[config.mk]
export PLATFORM = ihp-sg13g2
export DESIGN_NAME = jtpopeye_rom_arb
export DESIGN_NICKNAME = d
export VERILOG_FILES = /design/src/rtl/jtpopeye_rom_arb.sv
export SDC_FILE = /design/constraint.sdc
export NUM_CORES = 1
export LEC_CHECK = 0
export BUFFER_PORTS_ARGS = -buffer_cell sg13g2_buf_2
export CORE_MARGIN = 25
export CORE_UTILIZATION = 40
export CTS_CLUSTER_SIZE = 7
export DETAILED_ROUTE_END_ITERATION = 10
export GPL_ROUTABILITY_DRIVEN = 0
export MAX_ROUTING_LAYER = Metal4
export PLACE_DENSITY = 0.67
export REMOVE_ABC_BUFFERS = 1
export SLEW_MARGIN = 40
export SYNTH_ARGS = -nofsm -noshare
export SYNTH_HDL_FRONTEND = slang
export SYNTH_SLANG_ARGS = --single-unit
export TNS_END_PERCENT = 10
[constraint.sdc]
create_clock -name clk_rom_i -period 1.5 [get_ports clk_rom_i]
set_input_delay 0.15 -clock clk_rom_i [delete_from_list [all_inputs] [get_ports clk_rom_i]]
set_output_delay 0.15 -clock clk_rom_i [all_outputs]
set_load 0.01 [all_outputs]
[src/rtl/jtpopeye_rom_arb.sv]
// ---------------------------------------------------------------------------
// jtpopeye_rom_arb
// Arbitrates one SDRAM port between a ROM download writer and two cached
// read requesters (cpu, vid). Download writes go through a one-entry holding
// buffer and always take priority over reads. Each reader has a one-word
// cache (address tag, data word, valid bit); ok is a combinational hit.
//
// Ports
//   clk_rom_i, rst_i            : clock, synchronous active-high reset
//   downloading_i               : ROM download in progress (blocks reads)
//   prog_addr_i/data_i/mask_i/we_i : download write (mask active-low)
//   cpu_*/vid_*                 : level requests, held until ok
//   sdram_addr_o/din_o/dqm_o    : access address, write word, byte mask
//   sdram_rd_o/wr_o             : access request levels
//   sdram_ack_i, data_rdy_i, sdram_dout_i : SDRAM handshake and read data
//   prog_ovf_o                  : sticky download-overflow flag
// ---------------------------------------------------------------------------
module jtpopeye_rom_arb #(
   parameter int AW        = 22,
   parameter bit VID_FIRST = 1'b1
) (
   input  logic          clk_rom_i,
   input  logic          rst_i,
   input  logic          downloading_i,
   input  logic [AW-1:0] prog_addr_i,
   input  logic [7:0]    prog_data_i,
   input  logic [1:0]    prog_mask_i,
   input  logic          prog_we_i,
   input  logic          cpu_req_i,
   input  logic [AW-1:0] cpu_addr_i,
   output logic [15:0]   cpu_data_o,
   output logic          cpu_ok_o,
   input  logic          vid_req_i,
   input  logic [AW-1:0] vid_addr_i,
   output logic [15:0]   vid_data_o,
   output logic          vid_ok_o,
   output logic [AW-1:0] sdram_addr_o,
   output logic [15:0]   sdram_din_o,
   output logic [1:0]    sdram_dqm_o,
   output logic          sdram_rd_o,
   output logic          sdram_wr_o,
   input  logic          sdram_ack_i,
   input  logic          data_rdy_i,
   input  logic [15:0]   sdram_dout_i,
   output logic          prog_ovf_o
);

   typedef enum logic [1:0] {
      S_IDLE  = 2'd0,
      S_WRITE = 2'd1,
      S_READ  = 2'd2,
      S_WAIT  = 2'd3
   } state_t;

   state_t        state_q, state_d;
   logic          dl_q;
   logic          buf_full_q;
   logic [AW-1:0] buf_addr_q;
   logic [7:0]    buf_data_q;
   logic [1:0]    buf_mask_q;
   logic          prog_ovf_q;
   logic [AW-1:0] sdram_addr_q;
   logic [15:0]   sdram_din_q;
   logic [1:0]    sdram_dqm_q;
   logic [AW-1:0] cpu_tag_q, vid_tag_q;
   logic [15:0]   cpu_word_q, vid_word_q;
   logic          cpu_valid_q, vid_valid_q;
   logic          last_vid_q;   // port served by the most recent read
   logic          win_vid_q;    // port owning the read in flight

   logic dl_rise_s, cpu_hit_s, vid_hit_s, cpu_cand_s, vid_cand_s;
   logic rd_allow_s, pick_vid_s, start_rd_s, start_wr_s, wr_done_s, fill_s;
   logic buf_take_s, buf_drop_s;

   assign dl_rise_s  = downloading_i & ~dl_q;
   assign cpu_hit_s  = cpu_req_i & cpu_valid_q & (cpu_addr_i == cpu_tag_q) & ~downloading_i;
   assign vid_hit_s  = vid_req_i & vid_valid_q & (vid_addr_i == vid_tag_q) & ~downloading_i;
   assign cpu_cand_s = cpu_req_i & ~cpu_hit_s;
   assign vid_cand_s = vid_req_i & ~vid_hit_s;
   assign rd_allow_s = (state_q == S_IDLE) & ~buf_full_q & ~downloading_i;
   // vid wins if it is the only candidate, or if both compete and cpu went last
   assign pick_vid_s = vid_cand_s & (~cpu_cand_s | ~last_vid_q);
   assign start_rd_s = rd_allow_s & (cpu_cand_s | vid_cand_s);
   assign start_wr_s = (state_q == S_IDLE) & buf_full_q;
   assign wr_done_s  = (state_q == S_WRITE) & sdram_ack_i;
   assign fill_s     = (state_q == S_WAIT) & data_rdy_i;
   // the slot frees on the ack edge, so a strobe on that cycle still fits
   assign buf_take_s = prog_we_i & (~buf_full_q | wr_done_s);
   assign buf_drop_s = prog_we_i & buf_full_q & ~wr_done_s;

   assign cpu_ok_o    = cpu_hit_s;
   assign vid_ok_o    = vid_hit_s;
   assign cpu_data_o  = cpu_word_q;
   assign vid_data_o  = vid_word_q;
   assign sdram_addr_o = sdram_addr_q;
   assign sdram_din_o  = sdram_din_q;
   assign sdram_dqm_o  = sdram_dqm_q;
   assign prog_ovf_o   = prog_ovf_q;

   // FSM state register
   always_ff @(posedge clk_rom_i) begin
      if (rst_i) begin
         state_q <= S_IDLE;
      end else begin
         state_q <= state_d;
      end
   end

   // FSM next-state logic; a pending write pre-empts any read
   always_comb begin
      state_d = state_q;
      case (state_q)
         S_IDLE: begin
            if (start_wr_s) state_d = S_WRITE;
            else if (start_rd_s) state_d = S_READ;
            else state_d = S_IDLE;
         end
         S_WRITE: begin
            if (sdram_ack_i) state_d = S_IDLE;
            else state_d = S_WRITE;
         end
         S_READ: begin
            if (sdram_ack_i) state_d = S_WAIT;
            else state_d = S_READ;
         end
         S_WAIT: begin
            if (data_rdy_i) state_d = S_IDLE;
            else state_d = S_WAIT;
         end
         default: state_d = S_IDLE;
      endcase
   end

   // FSM outputs: access request levels
   always_comb begin
      sdram_rd_o = 1'b0;
      sdram_wr_o = 1'b0;
      case (state_q)
         S_WRITE: sdram_wr_o = 1'b1;
         S_READ:  sdram_rd_o = 1'b1;
         default: begin
            sdram_rd_o = 1'b0;
            sdram_wr_o = 1'b0;
         end
      endcase
   end

   // download holding buffer and sticky overflow flag
   always_ff @(posedge clk_rom_i) begin
      if (rst_i) begin
         dl_q       <= 1'b0;
         buf_full_q <= 1'b0;
         buf_addr_q <= '0;
         buf_data_q <= 8'h00;
         buf_mask_q <= 2'b11;
         prog_ovf_q <= 1'b0;
      end else begin
         dl_q       <= downloading_i;
         prog_ovf_q <= (prog_ovf_q & ~dl_rise_s) | buf_drop_s;
         if (buf_take_s) begin
            buf_full_q <= 1'b1;
            buf_addr_q <= prog_addr_i;
            buf_data_q <= prog_data_i;
            buf_mask_q <= prog_mask_i;
         end else if (wr_done_s) begin
            buf_full_q <= 1'b0;
         end
      end
   end

   // SDRAM address/data/mask, loaded when an access is launched
   always_ff @(posedge clk_rom_i) begin
      if (rst_i) begin
         sdram_addr_q <= '0;
         sdram_din_q  <= 16'h0000;
         sdram_dqm_q  <= 2'b11;
      end else if (start_wr_s) begin
         sdram_addr_q <= buf_addr_q;
         sdram_din_q  <= {buf_data_q, buf_data_q};
         sdram_dqm_q  <= buf_mask_q;
      end else if (start_rd_s) begin
         sdram_addr_q <= pick_vid_s ? vid_addr_i : cpu_addr_i;
         sdram_dqm_q  <= 2'b00;   // reads return the full word
      end
   end

   // per-port caches and round-robin pointer
   always_ff @(posedge clk_rom_i) begin
      if (rst_i) begin
         cpu_tag_q   <= '0;
         vid_tag_q   <= '0;
         cpu_word_q  <= 16'h0000;
         vid_word_q  <= 16'h0000;
         cpu_valid_q <= 1'b0;
         vid_valid_q <= 1'b0;
         last_vid_q  <= ~VID_FIRST;
         win_vid_q   <= VID_FIRST;
      end else begin
         if (start_rd_s) begin
            win_vid_q  <= pick_vid_s;
            last_vid_q <= pick_vid_s;
            if (pick_vid_s) begin
               vid_tag_q   <= vid_addr_i;
               vid_valid_q <= 1'b0;
            end else begin
               cpu_tag_q   <= cpu_addr_i;
               cpu_valid_q <= 1'b0;
            end
         end
         if (fill_s) begin
            if (win_vid_q) begin
               vid_word_q  <= sdram_dout_i;
               vid_valid_q <= 1'b1;
            end else begin
               cpu_word_q  <= sdram_dout_i;
               cpu_valid_q <= 1'b1;
            end
         end
         // a new download invalidates everything, including a fill landing now
         if (dl_rise_s) begin
            cpu_valid_q <= 1'b0;
            vid_valid_q <= 1'b0;
         end
      end
   end

endmodule

==> results.sh, run 1 <==
export IMPL_status="finished, violations left"
export IMPL_violations="max-fanout violations, negative setup slack"
export IMPL_worst_clock_skew_ns=0.00654
export IMPL_power_leakage_nw=1030
export IMPL_vias=7560
export IMPL_start_kind="flip-flop"
export IMPL_path_buf_inv=3
export IMPL_syn_inst=826
export IMPL_yosysUniqueCellTypes=31
export IMPL_cts_buffers=49
export IMPL_clk_latency_ns=0.37
export IMPL_synth_seq_area_share_pct=52.2
export IMPL_io_pins=177
export IMPL_layout_commonest_cell="buf_2"
export IMPL_syn_avg_cell_area_sq_um=16.9
export IMPL_end_kind="primary output"
export IMPL_slew_violations=0
export IMPL_wl_metal2_microns=19200
export IMPL_worstMarginPinSlew_ns=0.257
export IMPL_cts_tree="done"
export IMPL_layout_common_cells="buf_2, nand2_1, tiehi"
export IMPL_drv_fanout=1
export IMPL_max_slew_margin_rel_pct=89.8
export IMPL_cts_buffer_depth=3
export IMPL_fin_tns_setup_ns=-1.77
export IMPL_wl_per_cell_microns=26.8
export IMPL_wl_metal4_microns=966
export IMPL_max_cap_violations=0
export IMPL_cp_slowest_cell="nand4_1"
export IMPL_antenna_found_initial=0
export IMPL_grt_ovfl_total=0
export IMPL_power_density_nw_per_um2=557
export IMPL_grt_total_usage_pct=12.0
export IMPL_synth_top_cell_area_share_pct=52.2
export IMPL_fmax_ghz=0.626
export IMPL_ys_ff_latch=149
export IMPL_finalWirelength_microns=36900
export IMPL_postRouteAntennaNets=0
export IMPL_rsz0062_at_grt="yes"
export IMPL_fin_ws_ns=-0.0968
export IMPL_drtPass1Iterations=4
export IMPL_synthToLayoutAreaGrowth_pct=46.4
export IMPL_synth_top_area_cell="dfrbpq_1"
export IMPL_path_cells="xnor2_1 > nand4_1 > buf_2 > nor4_2 > buf_2 > and2_2 > buf_8"
export IMPL_place_hpwl_microns=29300
export IMPL_fin_crit_ns=1.60
export IMPL_synth_area_sq_um=14000
export IMPL_grt_first_pass_wirelength_microns=55900
export IMPL_viasPerCell=5.48
export IMPL_hold_class="in2reg"
export IMPL_h_tree_depth=5
export IMPL_place_ws_ns=-0.163
export IMPL_critPathArrivalTime_ns=1.45
export IMPL_diodes=0
export IMPL_setup_viol=60
export IMPL_synth_area_leaders="dfrbpq_1, nand2_1, a21oi_1"
export IMPL_root_buffer="buf_8"
export IMPL_clock_sinks=149
export IMPL_drive_gt1_share_pct=23.2
export IMPL_die_x_microns=237
export IMPL_dieArea_sq_um=56100
export IMPL_grt_pass1_vias=8068
export IMPL_nWellTaps=0
export IMPL_start_util_pct=40.5
export IMPL_clk_pin_slew_ns=0.03
export IMPL_timing_final_crit_share_pct=106
export IMPL_critPathKind="reg2out"
export IMPL_core_sq_um=34500
export IMPL_portBuffers=176
export IMPL_nNetsFinal=1470
export IMPL_final_hold_viol_count=0
export IMPL_drc=0
export IMPL_grt_max_degree=17
export IMPL_crit_fanout=5
export IMPL_crit_top_cell="buf_2"
export IMPL_rows=49
export IMPL_vdd_drop_max_mv=16.9
export IMPL_ys_warn_count=1
export IMPL_fp_dieH_microns=237
export IMPL_critPathMaxStageDelay_ns=0.19
export IMPL_critPathTopFamily="simple AND/OR/NAND/NOR gates"
export IMPL_required_ns=1.35
export IMPL_dr_wl_metal3_microns=16800
export IMPL_drt_iter0_drc=395
==> cell usage after synthesis, drive strengths merged <==
master and count:
a221oi 1, mux2 2, xor2 10, or3 1, nand3 49, o21ai 50
tiehi 1, nand3b 3, a21o 4, inv 5, nor2b 3, or2 1
nor4 7, nand4 96, or4 1, a21oi 126, nor2 9, xnor2 34
dfrbpq 149, and2 3, and4 1, nand2b 2, buf 83, nand2 184
a22oi 1
==> tightest hold or removal path, cell delays in order <==
cell	delay, ns
buf_2	0.08
nand3_1	0.04
a21oi_1	0.06
==> registers in the layout, summed over array words and instances, names as in the netlist, 8 cells and up <==
signal,flops
sdram_addr_o,22
vid_data_o,16
cpu_data_o,16
buf_data_q,8
vid_tag_q,22
sdram_din_o,8
buf_addr_q,22
cpu_tag_q,22
==> cell families (layout without fill, tap and decap cells) <==
logic type	after synthesis	count (layout)	synth area share (%)
AO/OA/AOI/OAI	182	182	12.0
flip-flops	149	149	52.2
XOR/XNOR	44	44	4.57
buffers and inverters	88	493	8.23
multiplexers	2	2	0.260
other	1	149	0.0519
AND/OR/NAND/NOR	360	360	22.6
==> stage by stage <==
| step | power, mW | area, sq um | utilization (%) | instances | hold WS, ns |
|---|---|---|---|---|---|
| 3_5_place_dp | 6.68 | 17500 | 50.6 | 1241 | 0.284 |
| 3_3_place_gp | 6.66 | 17500 | 50.6 | 1241 | 0.278 |
| 4_1_cts | 11.4 | 20400 | 59.1 | 1376 | 0.00126 |
| 6_report | 11.4 | 20500 | 59.3 | 1379 | 0.00690 |
| 5_1_grt | 11.8 | 20500 | 59.3 | 1379 | 0.00771 |
| 2_1_floorplan | 6.06 | 13900 | - | 891 | 0.203 |
==> timing repair <==
| action | CTS | global route |
|---|---|---|
| endpoints found under the setup margin | 68 | 74 |
| hold buffers | 69 | 0 |
| setup buffers | 6 | 3 |
| pin swaps | 49 | 54 |
| endpoints found under the hold margin | 85 | 0 |
| resized for setup | 22 | 9 |
| cloned | 0 | 0 |
==> per-layer routing <==
metal	global-route usage, %	up-vias	part of all wire, %
Metal1	-	3974	-
Metal2	21.5	3452	52
Metal3	14.1	134	45
Metal4	0.0235	0	2.6
Metal5	-	-	0
==> layout make-up <==
| class | instances | area, sq um |
|---|---|---|
| clock buffer | 49 | 1500 |
| clock inverter | 11 | 59.9 |
| fill | 1822 | 14000 |
| inverter | 5 | 27.2 |
| multi-input combinational | 588 | 5560 |
| sequential | 149 | 7300 |
| tie | 149 | 1080 |
| timing repair buffer | 428 | 4920 |
==> path summary, 6_finish.rpt <==
check	startpoint	to	slack (ns)	cells past startpoint
max	vid_tag_q[21]	vid_ok_o	-0.1	7
min	vid_addr_i[10]	vid_tag_q[10]	0.007	3
max reg2reg	vid_tag_q[21]	sdram_addr_o[15]	-0.07	11
min reg2reg	buf_data_q[3]	sdram_din_o[11]	0.29	2
==> power by group <==
| part | switching (mW) | internal, mW |
|---|---|---|
| sequential | 0.0644 | 5.60 |
| clock | 1.41 | 3.18 |
| combinational | 0.578 | 0.559 |
No activity file was read; power rests on OpenSTA's default activity.
==> run 2, diff against run 1 <==
==> constraint.sdc (replaced) <==
create_clock -name clk_rom_i -period 1.9 [get_ports clk_rom_i]
set_input_delay 0.19 -clock clk_rom_i [delete_from_list [all_inputs] [get_ports clk_rom_i]]
set_output_delay 0.19 -clock clk_rom_i [all_outputs]
set_load 0.01 [all_outputs]
==> run 2 against run 1 <==
Compared with the run above:
- the run ends with max-fanout violations unresolved
- utilization down 4.2 points
- clock power down 20%
- via count down 4.0%
- largest power group unchanged
- sequential share of layout area up 2.7 points
- register-to-register slack better by 0.23 ns
- total power down 22%
- routed wire length down 2.0%
- global-route usage down 0.15 points
- clock skew down 0.0020 ns
- final area down 7.0%
- non-clock buffer count down 83
- critical path depth up 3
==> results.sh, run 2 (synthesized netlist as in run 1, its figures left out) <==
export IMPL_fin_tns_setup_ns=0
export IMPL_portBuffers=176
export IMPL_finalWirelength_microns=36200
export IMPL_grt_max_degree=17
export IMPL_root_buffer="buf_8"
export IMPL_antenna_found_initial=0
export IMPL_fp_dieH_microns=237
export IMPL_power_leakage_nw=1080
export IMPL_critPathMaxStageDelay_ns=0.37
export IMPL_start_util_pct=40.5
export IMPL_cp_slowest_cell="dlygate4sd3_1"
export IMPL_critPathTopFamily="buffers and inverters"
export IMPL_dieArea_sq_um=56100
export IMPL_synthToLayoutAreaGrowth_pct=36.1
export IMPL_cts_tree="done"
export IMPL_path_cells="dlygate4sd3_1 > buf_2 > xor2_1 > nor4_1 > and4_1 > a21o_1 > buf_1 > buf_1 > nand4_1 > nand4_1"
export IMPL_required_ns=2.14
export IMPL_path_buf_inv=4
export IMPL_vias=7261
export IMPL_rows=49
export IMPL_total_power_mw=8.86
export IMPL_timing_final_crit_share_pct=94.4
export IMPL_grt_first_pass_wirelength_microns=54600
export IMPL_critPathKind="in2reg"
export IMPL_core_sq_um=34500
export IMPL_viasPerCell=5.60
export IMPL_nWellTaps=0
export IMPL_hold_class="in2reg"
export IMPL_r2r_setup_slack_ns=0.16
export IMPL_power_density_nw_per_um2=466
export IMPL_r2r_cells=8
export IMPL_diodes=0
export IMPL_fin_crit_ns=1.79
export IMPL_cts_buffer_depth=3
export IMPL_clock_sinks=149
export IMPL_hold_end="buf_addr_q[14]"
export IMPL_fmax_ghz=0.557
export IMPL_setup_viol=0
export IMPL_drive_gt1_share_pct=20.1
export IMPL_slew_violations=0
export IMPL_crit_fanout=8
export IMPL_grt_total_usage_pct=11.9
export IMPL_drv_fanout=1
export IMPL_min_delay_start="prog_addr_i[14]"
export IMPL_clk_latency_ns=0.37
export IMPL_end_kind="flip-flop"
export IMPL_start_kind="input port"
export IMPL_cp_depth=10
export IMPL_place_hpwl_microns=28400
export IMPL_status="finished, violations left"
export IMPL_cts_setup_buffers=0
export IMPL_critPathArrivalTime_ns=2.03
export IMPL_nNetsFinal=1387
export IMPL_max_slew_margin_rel_pct=76.9
export IMPL_rsz0062_at_grt="no"
export IMPL_whs_ns=0.0190
export IMPL_max_cap_violations=0
export IMPL_h_tree_depth=5
export IMPL_wl_per_cell_microns=27.9
export IMPL_fillers=1952
export IMPL_worst_clock_skew_ns=0.00452
export IMPL_vdd_drop_max_mv=5.69
export IMPL_drt_iter0_drc=324
export IMPL_io_pins=177
export IMPL_reg2reg_from="state_q[0]"
export IMPL_violations="max-fanout violations"
export IMPL_die_x_microns=237
export IMPL_worstMarginPinSlew_ns=0.580
export IMPL_hold_path_depth=3
export IMPL_fin_area_sq_um=19000
export IMPL_placed_area_sq_um=16500
export IMPL_layout_commonest_cell="buf_2"
export IMPL_grt_ovfl_total=0
export IMPL_final_hold_viol_count=0
export IMPL_drc=0
export IMPL_drtPass1Iterations=5
export IMPL_postRouteAntennaNets=0
export IMPL_grt_pass1_vias=7694
export IMPL_cts_buffers=49
export IMPL_clk_pin_slew_ns=0.03
export IMPL_timing_rr_end="buf_data_q[4]"
export IMPL_layout_common_cells="buf_2, nand2_1, dfrbpq_1, tiehi, a21oi_1"
export IMPL_crit_path_start="cpu_addr_i[21]"
[run 2: worst max path at each step]
stage,to,slack (ns)
2_1_floorplan,last_vid_q,0.02
3_3_place_gp,sdram_addr_o[7],0.07
3_5_place_dp,sdram_addr_o[7],0.08
4_1_cts,vid_ok_o,0.07
5_1_grt,vid_ok_o,0.005
6_report,sdram_addr_o[4],0.11
[run 2: cell type report]
type                       instances  area (sq um)  share of cell area [%]
clock buffer                      49          1500                    7.91
clock inverter                    11          59.9                   0.315
inverter                           5          27.2                   0.143
multi-input combinational        588          5520                    29.0
sequential                       149          7300                    38.4
tie                              149          1080                    5.69
timing repair buffer             345          3530                    18.6
[run 2: tightest hold or removal path, cell delays in order]
cell and delay, ns:
buf_2 0.06, nand2_1 0.04, a21oi_1 0.06
[run 2: stage by stage]
step	setup WS, ns	std cells	utilization [%]
3_5_place_dp	0.0781	1179	47.9
6_report	0.105	1296	55.1
2_1_floorplan	0.0217	891	-
4_1_cts	0.0701	1294	55.0
3_3_place_gp	0.0714	1179	47.9
5_1_grt	0.00464	1296	55.1
[run 2: power breakdown]
part / internal [mW] / switching [mW]
sequential: 4.42 / 0.0564
clock: 2.51 / 1.14
combinational: 0.313 / 0.418
total: 7.25 / 1.62
[run 2: what timing repair did]
| action | in CTS | in global routing |
|---|---|---|
| hold endpoints to repair | 69 | 2 |
| gates resized for setup | 0 | 0 |
| endpoints found under the setup margin | 0 | 1 |
| hold buffers | 55 | 2 |
[run 2: per-layer routing]
| layer | global-route usage [%] | routed length [microns] | vias to the layer above |
|---|---|---|---|
| Metal4 | 0.259 | 1100 | 0 |
| Metal5 | - | 0 | - |
| Metal2 | 20.7 | 18400 | 3308 |
| Metal1 | - | - | 3797 |
| Metal3 | 14.1 | 16700 | 156 |
==> run 3, diff against run 2 <==
--- a/config.mk
+++ b/config.mk
@@ -13,6 +13,7 @@
 export GPL_ROUTABILITY_DRIVEN = 0
 export MAX_ROUTING_LAYER = Metal4
 export PLACE_DENSITY = 0.67
+export RECOVER_POWER = 50
 export REMOVE_ABC_BUFFERS = 1
 export SLEW_MARGIN = 40
 export SYNTH_ARGS = -nofsm -noshare
==> run 3 against run 2 <==
Compared with the run above:
- combinational power shrank 2%
- the run still ends with max-fanout violations unresolved
- clock power about the same
- final cell count unchanged
- critical endpoint unchanged
==> results.sh, run 3 (synthesized netlist as in run 1, its figures left out) <==
export IMPL_portBuffers=176
export IMPL_critPathKind="in2reg"
export IMPL_ctsResizeCount=0
export IMPL_io_pins=177
export IMPL_rsz0062_at_grt="no"
export IMPL_place_ws_ns=0.0781
export IMPL_combPwrFrac_pct=8.1
export IMPL_grt_pass1_vias=7694
export IMPL_wl_per_cell_microns=27.9
export IMPL_violations="max-fanout violations"
export IMPL_fin_tns_setup_ns=0
export IMPL_switching_share_pct=18.2
export IMPL_hold_class="in2reg"
export IMPL_rows=49
export IMPL_antenna_found_initial=0
export IMPL_clk_pin_slew_ns=0.03
export IMPL_finalWirelength_microns=36200
export IMPL_start_util_pct=40.5
export IMPL_drv_fanout=1
export IMPL_max_cap_violations=0
export IMPL_clk_latency_ns=0.37
export IMPL_p_int_mw=7.23
export IMPL_vdd_drop_max_mv=5.73
export IMPL_core_sq_um=34500
export IMPL_critPathMaxStageDelay_ns=0.37
export IMPL_cp_slowest_cell="dlygate4sd3_1"
export IMPL_min_delay_start="prog_addr_i[14]"
export IMPL_p_seq_share_pct=50.6
export IMPL_power_leakage_nw=1080
export IMPL_nNetsFinal=1387
export IMPL_drt_iter0_drc=332
export IMPL_power_switching_mw=1.61
export IMPL_fmax_ghz=0.562
export IMPL_drc=0
export IMPL_crit_fanout=8
export IMPL_layout_commonest_cell="nand2_1"
export IMPL_fp_dieH_microns=237
export IMPL_drtPass1Iterations=4
export IMPL_place_hpwl_microns=28400
export IMPL_grt_total_usage_pct=11.9
export IMPL_viasPerCell=5.60
export IMPL_drive_gt1_share_pct=14.2
export IMPL_power_density_nw_per_um2=469
export IMPL_slew_violations=0
export IMPL_grt_first_pass_wirelength_microns=54600
export IMPL_worst_clock_skew_ns=0.00403
export IMPL_status="finished, violations left"
export IMPL_clock_sinks=149
export IMPL_postRouteAntennaNets=0
export IMPL_start_kind="input port"
export IMPL_layout_common_cells="nand2_1, buf_1, dfrbpq_1, tiehi, a21oi_1"
export IMPL_worstMarginPinSlew_ns=0.583
export IMPL_crit_path_start="cpu_addr_i[21]"
export IMPL_dieArea_sq_um=56100
export IMPL_critPathArrivalTime_ns=2.02
export IMPL_vias=7255
export IMPL_h_tree_depth=5
export IMPL_fin_ws_ns=0.121
export IMPL_p_clk_share_pct=41.3
export IMPL_cts_buffer_depth=3
export IMPL_nWellTaps=0
export IMPL_fin_crit_ns=1.78
export IMPL_path_cells="dlygate4sd3_1 > buf_2 > xor2_1 > nor4_1 > and4_1 > a21o_1 > buf_1 > buf_1 > nand4_1 > nand4_1"
export IMPL_cts_tree="done"
export IMPL_end_kind="flip-flop"
export IMPL_reg2reg_from="cpu_valid_q"
export IMPL_synthToLayoutAreaGrowth_pct=35.1
export IMPL_grt_max_degree=17
export IMPL_diodes=0
export IMPL_final_hold_viol_count=0
export IMPL_required_ns=2.14
export IMPL_cts_buffers=49
export IMPL_setup_viol=0
export IMPL_timing_final_crit_share_pct=93.6
export IMPL_root_buffer="buf_8"
export IMPL_dp_cells=1179
export IMPL_max_slew_margin_rel_pct=76.8
export IMPL_die_x_microns=237
export IMPL_grt_ovfl_total=0
export IMPL_fin_cells=1296
export IMPL_fillers=1988
run 3: cell types whose count changed in the layout (fill, tap and decap cells not counted):
cell	previous run	this run
buf_2	193	117
buf_1	82	158
run 3: worst paths after layout:
kind                endpoint  slack [ns]  depth (start not counted)
max reg2reg  sdram_addr_o[4]        0.17                          8
max          sdram_addr_o[4]        0.12                         10
min reg2reg    cpu_data_o[6]        0.29                          2
min           buf_addr_q[14]        0.02                          3
run 3: power by group through the flow:
stage	clock network (mW)	registers [mW]	logic, mW
2_1_floorplan	0	4.51	0.278
3_3_place_gp	0	4.51	0.643
3_5_place_dp	0	4.51	0.651
4_1_cts	3.69	4.48	0.726
5_1_grt	3.85	4.48	0.797
6_report	3.65	4.48	0.720
run 3: timing repair:
item / CTS / global route
hold endpoints to repair: 69 / 2
setup buffers: 0 / 0
endpoints found under the setup margin: 0 / 1
hold buffers: 55 / 2
run 3: worst max-delay path, delay by kind of cell:
kind | cells | cell delay (ns)
buffers and inverters | 4 | 0.82
and+or+nand+nor | 4 | 0.76
AOI/OAI and AO/OA | 1 | 0.15
xor gates and xnor gates | 1 | 0.11
run 3: final cells by class:
cell class                 count  area [sq um]  share of cell area (%)
clock buffer                  49          1500                    7.97
inverter                       5          27.2                   0.144
clock inverter                11          59.9                   0.317
multi-input combinational    588          5520                    29.2
tie                          149          1080                    5.73
timing repair buffer         345          3390                    18.0
sequential                   149          7300                    38.7
run 3: metal layers:
layer / up-vias / wire length (microns) / global-route usage (%)
Metal1: 3796 / - / -
Metal2: 3312 / 18600 / 20.7
Metal3: 147 / 16700 / 14.1
Metal4: 0 / 921 / 0.259
Metal5: - / 0 / -
run 3: per-stage QoR:
step           instance area, sq um  power (mW)  hold WS (ns)  util (%)
6_report                      18900        8.85        0.0192      54.7
5_1_grt                       18900        9.13       0.00409      54.7
4_1_cts                       19000        8.89      0.000667      55.0
3_5_place_dp                  16500        5.16         0.289      47.9
3_3_place_gp                  16500        5.15         0.278      47.9
2_1_floorplan                 13900        4.78         0.243         -
